<file path="src/rtl/seq_mul_pkg.sv">
// Shared types and op decode helpers for the iterative RV32M multiplier.
package seq_mul_pkg;

  typedef enum logic [1:0] {
    MUL_LO  = 2'b00,
    MUL_HSS = 2'b01,
    MUL_HSU = 2'b10,
    MUL_HUU = 2'b11
  } mul_op_e;

  typedef enum logic [1:0] {
    S_IDLE = 2'b00,
    S_CALC = 2'b01,
    S_FIX  = 2'b10
  } state_e;

  // MUL only needs the low word, which is sign-agnostic, so it runs unsigned.
  function automatic logic op_signed1(mul_op_e op);
    return (op == MUL_HSS) || (op == MUL_HSU);
  endfunction

  function automatic logic op_signed2(mul_op_e op);
    return (op == MUL_HSS);
  endfunction

endpackage

</file>
<file path="src/rtl/mul_step_add.sv">
// One CALC step: STEP_BITS x XLEN partial product, shifted into place and added
// to the 2*XLEN accumulator.
module mul_step_add #(
  parameter int unsigned XLEN      = 32,
  parameter int unsigned STEP_BITS = 1,
  localparam int unsigned SH_W     = $clog2(2 * XLEN)
) (
  input  logic [2*XLEN-1:0]    i_acc,
  input  logic [XLEN-1:0]      i_mcand,
  input  logic [STEP_BITS-1:0] i_bits,
  input  logic [SH_W-1:0]      i_shamt,
  output logic [2*XLEN-1:0]    o_sum
);

  localparam int unsigned PP_W = XLEN + STEP_BITS;

  logic [PP_W-1:0]   w_pp;
  logic [2*XLEN-1:0] w_pp_ext;

  assign w_pp     = {{STEP_BITS{1'b0}}, i_mcand} * {{XLEN{1'b0}}, i_bits};
  assign w_pp_ext = (2 * XLEN)'(w_pp);
  assign o_sum    = i_acc + (w_pp_ext << i_shamt);

endmodule

</file>
<file path="src/rtl/seq_mul_unit.sv">
// Iterative shift-add multiplier for MUL/MULH/MULHSU/MULHU with start/busy/done.
// Define SEQ_MUL_EARLY_EXIT_EN to leave CALC once the remaining multiplier is zero.
module seq_mul_unit
  import seq_mul_pkg::*;
#(
  parameter int unsigned XLEN      = 32,
  parameter int unsigned STEP_BITS = 1
) (
  input  logic            i_clk,
  input  logic            i_rst,
  input  logic            i_start,
  input  logic [1:0]      i_op,
  input  logic [XLEN-1:0] i_operand1,
  input  logic [XLEN-1:0] i_operand2,
  output logic            o_busy,
  output logic            o_done,
  output logic [XLEN-1:0] o_result
);

  localparam int unsigned N     = XLEN / STEP_BITS;
  localparam int unsigned CNT_W = $clog2(N + 1);
  localparam int unsigned SH_W  = $clog2(2 * XLEN);

  if (!((STEP_BITS == 1) || (STEP_BITS == 2) || (STEP_BITS == 4) || (STEP_BITS == 8)) ||
      ((XLEN % STEP_BITS) != 0)) begin : g_bad_step
    $error("seq_mul_unit: STEP_BITS must be 1, 2, 4 or 8 and divide XLEN");
  end

  state_e            r_state, w_state_d;
  mul_op_e           r_op;
  logic              r_neg;
  logic [XLEN-1:0]   r_mcand;
  logic [XLEN-1:0]   r_mplier;
  logic [2*XLEN-1:0] r_acc;
  logic [CNT_W-1:0]  r_cnt;
  logic [XLEN-1:0]   r_result;
  logic              r_done;

  mul_op_e           w_op_in;
  logic              w_neg1;
  logic              w_neg2;
  logic [XLEN-1:0]   w_mag1;
  logic [XLEN-1:0]   w_mag2;
  logic [XLEN-1:0]   w_mplier_nxt;
  logic [SH_W-1:0]   w_shamt;
  logic [2*XLEN-1:0] w_acc_sum;
  logic [2*XLEN-1:0] w_fixed;
  logic [XLEN-1:0]   w_res;
  logic              w_last;

  assign w_op_in = mul_op_e'(i_op);
  assign w_neg1  = op_signed1(w_op_in) & i_operand1[XLEN-1];
  assign w_neg2  = op_signed2(w_op_in) & i_operand2[XLEN-1];
  // Magnitude of the most negative value wraps to itself, which is correct unsigned.
  assign w_mag1  = w_neg1 ? (~i_operand1 + 1'b1) : i_operand1;
  assign w_mag2  = w_neg2 ? (~i_operand2 + 1'b1) : i_operand2;

  assign w_mplier_nxt = r_mplier >> STEP_BITS;
  assign w_shamt      = SH_W'(r_cnt * STEP_BITS);

  mul_step_add #(
    .XLEN     (XLEN),
    .STEP_BITS(STEP_BITS)
  ) u_step (
    .i_acc  (r_acc),
    .i_mcand(r_mcand),
    .i_bits (r_mplier[STEP_BITS-1:0]),
    .i_shamt(w_shamt),
    .o_sum  (w_acc_sum)
  );

`ifdef SEQ_MUL_EARLY_EXIT_EN
  assign w_last = (r_cnt == CNT_W'(N - 1)) || (w_mplier_nxt == '0);
`else
  assign w_last = (r_cnt == CNT_W'(N - 1));
`endif

  assign w_fixed = r_neg ? (~r_acc + 1'b1) : r_acc;
  assign w_res   = (r_op == MUL_LO) ? w_fixed[XLEN-1:0] : w_fixed[2*XLEN-1:XLEN];

  always_ff @(posedge i_clk or posedge i_rst) begin
    if (i_rst) begin
      r_state <= S_IDLE;
    end else begin
      r_state <= w_state_d;
    end
  end

  always_comb begin
    w_state_d = r_state;
    unique case (r_state)
      S_IDLE:  if (i_start) w_state_d = S_CALC;
      S_CALC:  if (w_last) w_state_d = S_FIX;
      S_FIX:   w_state_d = S_IDLE;
      default: w_state_d = S_IDLE;
    endcase
  end

  always_ff @(posedge i_clk or posedge i_rst) begin
    if (i_rst) begin
      r_op     <= MUL_LO;
      r_neg    <= 1'b0;
      r_mcand  <= '0;
      r_mplier <= '0;
      r_acc    <= '0;
      r_cnt    <= '0;
      r_result <= '0;
      r_done   <= 1'b0;
    end else begin
      r_done <= 1'b0;
      unique case (r_state)
        S_IDLE: begin
          if (i_start) begin
            r_op     <= w_op_in;
            r_neg    <= w_neg1 ^ w_neg2;
            r_mcand  <= w_mag1;
            r_mplier <= w_mag2;
            r_acc    <= '0;
            r_cnt    <= '0;
          end
        end
        S_CALC: begin
          r_acc    <= w_acc_sum;
          r_mplier <= w_mplier_nxt;
          r_cnt    <= r_cnt + CNT_W'(1);
        end
        S_FIX: begin
          r_result <= w_res;
          r_done   <= 1'b1;
        end
        default: ;
      endcase
    end
  end

  assign o_busy   = (r_state != S_IDLE);
  assign o_done   = r_done;
  assign o_result = r_result;

endmodule

</file>
<file path="config.mk">
export PLATFORM = ihp-sg13g2
export DESIGN_NAME = seq_mul_unit
export DESIGN_NICKNAME = d
export VERILOG_FILES = /design/src/rtl/seq_mul_pkg.sv /design/src/rtl/mul_step_add.sv /design/src/rtl/seq_mul_unit.sv
export SDC_FILE = /design/constraint.sdc
export NUM_CORES = 1
export LEC_CHECK = 0
export BUFFER_PORTS_ARGS = -buffer_cell sg13g2_buf_2
export CAP_MARGIN = 30
export CORE_MARGIN = 22
export CORE_UTILIZATION = 35
export CTS_CLUSTER_DIAMETER = 100
export DETAILED_ROUTE_END_ITERATION = 10
export PLACE_DENSITY = 0.55
export SETUP_SLACK_MARGIN = 0.4
export SLEW_MARGIN = 40
export SYNTH_ARGS = -nofsm -noshare
export SYNTH_HDL_FRONTEND = slang
export SYNTH_SLANG_ARGS = --single-unit
</file>
<file path="constraint.sdc">
create_clock -name i_clk -period 7.05 [get_ports i_clk]
set_input_delay 0.705 -clock i_clk [delete_from_list [all_inputs] [get_ports i_clk]]
set_output_delay 0.705 -clock i_clk [all_outputs]
set_load 0.02 [all_outputs]
</file>
==> run metrics, run 1 <==
Cell Chain, Critical Path buf_1, buf_1, buf_1, mux4_1, a22oi_1, nand2b_1, nand2_1, a221oi_1, xnor2_1, nand4_1, nor3_1, and2_1, a21o_1, a221oi_1, a221oi_1, nand3b_1, or2_1, a221oi_1, nor4_1, nor4_2, a21o_1, nand4_1, a21o_1; gr usage total 0.0885; # diodes 0; Synth Cell Area between 30000 and 40000 µm²; DRT iter0 DRCs 1031; n_taps 0; CP most frequent cell a221oi_1; setup slack after layout approximately 2.0 ns; Area Overhead vs Synth 5.86%; P_leak ~3600 nW; cts hold-fix bufs 0; Slew HR 0.724; vias in the first global route roughly 17k; layer with the highest usage Metal2; violated checks fanout limit; I/O pin total roughly 100; Crit path largest cell delay between 0.4 and 0.5 ns; GRT Residual Overflow 0; Critical Path Start Type flop; CTS tree built; setup tns final 0 ns; Worst path slowest cell a221oi_1; min-delay worst type reg -> reg; Clock Sink Count 172; first-pass GRT wire length 120000 µm; Placed Area 30500 µm²; most used cells in the layout excluding fill and tap cells o21ai_1, nand2_1, buf_1; worst slew pin tran 0.692 ns; status finished with violations; fillers 5740; largest net degree at the start of global routing 17; Die Width ~340 µm; Metal4 routed WL between 4000 and 5000 µm; peak supply drop between 0.005 and 0.006 V; most common cell after layout, fill and taps aside o21ai_1; PD cells around 220 nW/µm²; area leader, netlist dfrbpq_1; via count around 17k; Tmin final a little over 5 ns; Cell variety after synth 40; worst path arrival time about 5.2 ns; post-CTS resize count 0; sequential cell area fraction in the yosys report 0.272; pre-CTS setup slack about 2.1 ns; Slew Limit Fails 0; Finished Layout Cells about 2.5k; Finished Core Util 0.375; initial antenna violation count 0; RSZ-0062 raised after global routing false; number of max-cap violations 0; max-fanout violation count 1; antenna-violating nets left 0; Bufs on Longest Clock Path 3; Clock Tree Root buf_16; clock-pin slew on the worst setup and hold paths 0.02 ns; cells after synthesis approximately 2.4k; Buffers & Inverters on Critical Path 3; Area contributors post-synth dfrbpq_1, o21ai_1, nand2_1; Crit. End Element flop; yosys warns 1; CP Class reg -> reg; Num CTS Buffers between 40 and 50; Placed Cells incl. Taps between 2k and 2.5k; flops & latches, synth between 150 and 200; gpl congestion about 0.55; DR pass1 iterations 5; clock latency on the worst-skew pair 0.31 ns; WL final around 80000 µm; Top FF cell, synth dfrbpq_1; fin nets roughly 2.5k; Final setup viols 0; Metal2 Routed Length 37000 µm; Metal2 Track Usage GR 0.200; IO Port Bufs about 100; CP delay by family, top compound AO/OA/AOI/OAI gates; Fin. Hold Viols 0; final period utilization 0.715; initial core utilization 0.354; Worst EP required between 7 and 8 ns; fmax 198 MHz; DPL Wire Length about 66000 µm; Core Box Area between 80000 and 90000 µm²; Mapped Nets around 2.5k; share of cells above drive strength 1 0.0704; DR WL Metal3 between 30000 and 40000 µm; GR Layer Usage Metal3 0.155; setup slack, reg-to-reg ~2.0 ns; H-tree levels 5; DRC Markers 0; Crit Path Max Fanout 8; die area approximately 120000 µm²; final setup skew ~0.014 ns; GR Metal4 Demand/Resource 0.00339; Mean Syn Cell Area around 13 µm²; wire per inst 32.7 µm; post-synth top area share 0.272; Die H approximately 340 µm; # Post-CTS Setup Buffers 0; row count 78; fin area around 33000 µm²; vias per cell approximately 7
-- state kept, by name, summed over array words and instances (netlist names) --
register / cells
r_cnt: 6
r_mcand: 32
r_op: 2
o_result: 32
r_neg: 1
r_acc: 64
r_state: 2
r_mplier: 32
o_done: 1
-- path summary, 6_finish.rpt --
| check | end | startpoint | cells past startpoint |
|---|---|---|---|
| setup / recovery | r_acc[63] | r_cnt[0] | 23 |
| hold / removal | o_result[14] | o_result[14] | 2 |
| setup reg to reg | r_acc[63] | r_cnt[0] | 23 |
| hold reg to reg | o_result[14] | o_result[14] | 2 |
| max in group asynchronous | r_acc[6] | i_rst | 7 |
| min in group asynchronous | r_mplier[9] | i_rst | 2 |
-- report_power, final --
part	internal, mW	switching, mW	total (mW)
logic	1.42	2.33	3.75
clock network	1.01	0.392	1.41
registers	1.86	0.301	2.16
-- Yosys cell counts, drive strengths merged, types with 53 or more instances --
| library cell | instances |
|---|---|
| xor2 | 63 |
| xnor2 | 136 |
| nand2 | 303 |
| inv | 85 |
| nor3 | 78 |
| mux2 | 59 |
| nor2 | 160 |
| nand2b | 58 |
| dfrbpq | 172 |
| o21ai | 351 |
| buf | 317 |
| a22oi | 81 |
| a21oi | 119 |
| a221oi | 53 |
| nand3 | 60 |
-- final cells by class --
type	count	area [µm²]	area share
sequential	172	8430	0.257
clock buffer	49	2220	0.0677
inverter	85	464	0.0142
clock inverter	12	65.3	0.00199
timing repair buffer	306	2410	0.0733
multi-input combinational	1835	19200	0.586
-- per-stage QoR --
step           hold WS, ns  power, mW
4_1_cts              0.283       7.26
6_report             0.278       7.32
5_1_grt              0.294       7.77
3_3_place_gp         0.276       5.78
3_5_place_dp         0.276       5.83
2_1_floorplan        0.272       5.05
-- kinds of logic (layout without fill, tap and decap cells) --
kind of cell / after synthesis / after routing / share of synthesized area
buf+inv: 402 / 452 / 0.108
mux: 81 / 81 / 0.0617
flops: 172 / 172 / 0.272
xor+xnor: 199 / 199 / 0.0932
simple gates: 902 / 902 / 0.255
compound gates: 653 / 653 / 0.211
-- metal layers --
layer | vias to the layer above | part of all wire
Metal1 | 8490 | -
Metal2 | 8109 | 0.46
Metal5 | - | 0.0031
Metal4 | 31 | 0.053
Metal3 | 625 | 0.48
-- worst min-delay path: cells and delay by family, from the launching register on --
family	cells	cell delay, ns
AOI/OAI and AO/OA	1	0.04
and+or+nand+nor	1	0.03
DFF	1	0.17
Power figures use the tool's default switching activity.
==> run 2, diff against run 1 <==
ABC_AREA = 1   (was default)
PLACE_DENSITY = 0.56   (was 0.55)
clock period = 5.3 ns   (was 7.05 ns; I/O delays follow)
==> run 2 against run 1 <==
  * The flow still finishes with violations (fanout limit)
  * Worst setup slack got worse by 1.5 ns
  * Global-route usage down 0.69 points
  * Area after synthesis fell by 14%
  * Die area fell by 12%
  * First-iteration DRC count decreased by 26%
  * Clock-buffer cell count unchanged
  * Critical path depth increased by 32
  * Final cell count is 4.4% higher
  * Hold slack gained 0.0071 ns
  * Design area fell by 8.5%
  * Synthesized cell count shrank 3.6%
  * Highest routed layer unchanged
==> run metrics, run 2 <==
CTS tree built; wire per inst 25.5 µm (-22%); yosys warns 1 (unchanged); Area Overhead vs Synth 12.4%; hold path startpoint o_result[6]; Die H 320 µm (-6.2%); pre-CTS setup slack 0.180 ns (-1.96 ns); area leader, netlist dfrbpq_1; Placed Cells incl. Taps 2453 (+2.3%); Metal2 Track Usage GR 0.189 (-0.0105); DPL Wire Length 53300 µm (-20%); Metal2 Routed Length 32600 µm (-12%); RSZ-0062 raised after global routing true; antenna-violating nets left 0 (unchanged); Crit. End Element flop; gpl congestion 0.514 (-6.7%); CP most frequent cell nor2_2; DRC Markers 0 (unchanged); violated checks fanout limit; setup slack after layout 0.535 ns (-1.47 ns); Bufs on Longest Clock Path 3 (unchanged); Finished Layout Cells 2568 (+4.4%); reg2reg end o_result[31]; clock-pin slew on the worst setup and hold paths 0.03 ns (about the same); initial antenna violation count 0 (unchanged); IO Port Bufs 102 (unchanged); max reg flops 64 (unchanged); row count 72 (-7.7%); most numerous cell in the Yosys netlist nand2_1; Synth top cells by count nand2_1, nor2_1, o21ai_1; r2r startpoint r_acc[1]; Mean Syn Cell Area 11.5 µm² (-11%); n_taps 0 (unchanged); Fin. Hold Viols 0 (unchanged); largest net degree at the start of global routing 17 (unchanged); DR WL Metal3 30600 µm (-21%); Worst EP required 5.56 ns (-1.68 ns); post-synth top area share 0.315 (+0.0433); first-pass GRT wire length 99500 µm (-17%); max-fanout violation count 1 (unchanged); flops & latches, synth 172 (unchanged); Critical Path Start Type flop; Crit Path Max Fanout 4 (-4); Crit path largest cell delay 0.20 ns (-0.25 ns); Clock Sink Count 172 (unchanged); min-delay worst type reg -> reg; cells after synthesis 2322 (-3.6%); Worst Hold Path EP o_result[6]; Final setup viols 0 (unchanged); Clock Tree Root buf_8; fin nets 2626 (+4.3%); fmax 210 MHz (+5.8%); final setup skew 0.00982 ns (-0.00411 ns); worst path arrival time 5.02 ns (-0.21 ns); Synth Cell Area 26700 µm² (-14%); Tmin final 4.77 ns (-0.277 ns); GR Metal4 Demand/Resource 0.00137 (-0.00202); GR Layer Usage Metal3 0.141 (-0.0145); initial core utilization 0.356 (+0.00207); Finished Core Util 0.400 (+0.0253); final period utilization 0.899 (+0.184); Worst path slowest cell dfrbpq_2; hold depth 2 (unchanged); Slew HR 0.802 (+0.0776); most common cell after layout, fill and taps aside nand2_1; WL final 65400 µm (-19%); Num CTS Buffers 49 (unchanged); DR pass1 iterations 5 (unchanged); H-tree levels 5 (unchanged); layer with the highest usage Metal2; Die Width 320 µm (-6.2%); CP Class reg -> reg; share of cells above drive strength 1 0.101 (+0.0302); die area 103000 µm² (-12%); setup slack, reg-to-reg 0.53 ns (-1.47 ns); Top FF cell, synth dfrbpq_1; most used cells in the layout excluding fill and tap cells nand2_1, nor2_1, o21ai_1; Area contributors post-synth dfrbpq_1, nand2_1, o21ai_1; number of max-cap violations 0 (unchanged); Cell variety after synth 30 (-25%); sequential cell area fraction in the yosys report 0.315 (+0.0433); R2R depth 55 (+140%); DRT iter0 DRCs 765 (-26%); Slew Limit Fails 0 (unchanged); vias per cell 6.11 (-13%); setup tns final 0 ns (unchanged); gr usage total 0.0816 (-0.00688); GRT Residual Overflow 0 (unchanged); Mapped Nets 2391 (-3.5%); worst slew pin tran 0.497 ns (-0.195 ns); I/O pin total 103 (unchanged); status finished with violations; Metal4 routed WL 2130 µm (-50%); clock latency on the worst-skew pair 0.39 ns (+0.08 ns); via count 15.7k (-9.0%); largest reg by FF count r_acc; Core Box Area 75100 µm² (-14%); vias in the first global route 15.4k (-9.2%)
-- run 2: changes by cell type after synthesis, sizes merged, moves of 70 or more --
cell,previous run,this run
a21oi,119,237
buf,317,142
inv,85,255
nand2,303,469
nand3,60,130
nor2,160,294
o21ai,351,251
xnor2,136,49
-- run 2: metal layers --
| metal | vias to the layer above | share of wire |
|---|---|---|
| Metal1 | 8158 | - |
| Metal2 | 7154 | 0.50 |
| Metal5 | - | 0.00055 |
| Metal3 | 381 | 0.47 |
| Metal4 | 4 | 0.033 |
-- run 2: worst max-delay path by stage --
| stage | start | endpoint | slack, ns | depth (start not counted) |
|---|---|---|---|---|
| final | r_acc[1] | o_result[31] | 0.53 | 55 |
| after CTS | r_acc[1] | o_result[31] | 0.36 | 55 |
| after global routing | r_acc[1] | o_result[31] | 0.05 | 55 |
| after global placement | r_acc[1] | o_result[31] | 0.32 | 55 |
| after detailed placement | r_acc[1] | o_result[31] | 0.18 | 55 |
| after floorplan | r_acc[1] | o_result[31] | 1.02 | 56 |
-- run 2: logic make-up after synthesis --
kind of cell / after synthesis / share of synthesized area
buffers and inverters: 397 / 0.0930
muxes: 57 / 0.0387
and+or+nand+nor: 1089 / 0.328
xor gates and xnor gates: 69 / 0.0375
DFF: 172 / 0.315
AOI/OAI and AO/OA: 538 / 0.188
-- run 2: repair_timing --
action	in CTS	in global routing
pin swaps	12	32
setup buffers	14	39
resized for setup	4	62
setup endpoints to repair	6	30
hold buffers	0	0
hold endpoints to repair	0	0
-- run 2: cell type report --
cell class,instances,area (µm²)
fillers,4981,45100
multi-input cells,1753,16000
flip-flops and latches,172,8430
repair buffers,326,2610
clock buffers,49,1500
inverters,255,1440
clock inverters,12,65.3
diodes,1,5.44
-- run 2: critical path: cells and delay by family, from the launching register on --
kind,cells,cell delay (ns)
buffers and inverters,15,0.61
AO/OA/AOI/OAI,3,0.24
flip-flops,1,0.20
AND/OR/NAND/NOR,36,3.48
XOR/XNOR,1,0.10
-- run 2: per-stage QoR --
stage               hold WS (ns)  area, µm²
floorplan                  0.277      26700
global placement           0.281      27800
detailed placement         0.281      27800
CTS                        0.290      29500
global route               0.309      30000
finish                     0.285      30000
Power of run 2 is left out: the tool's default activity adds up to more than one toggle a clock period on the data nets, which glitch-free logic cannot reach.
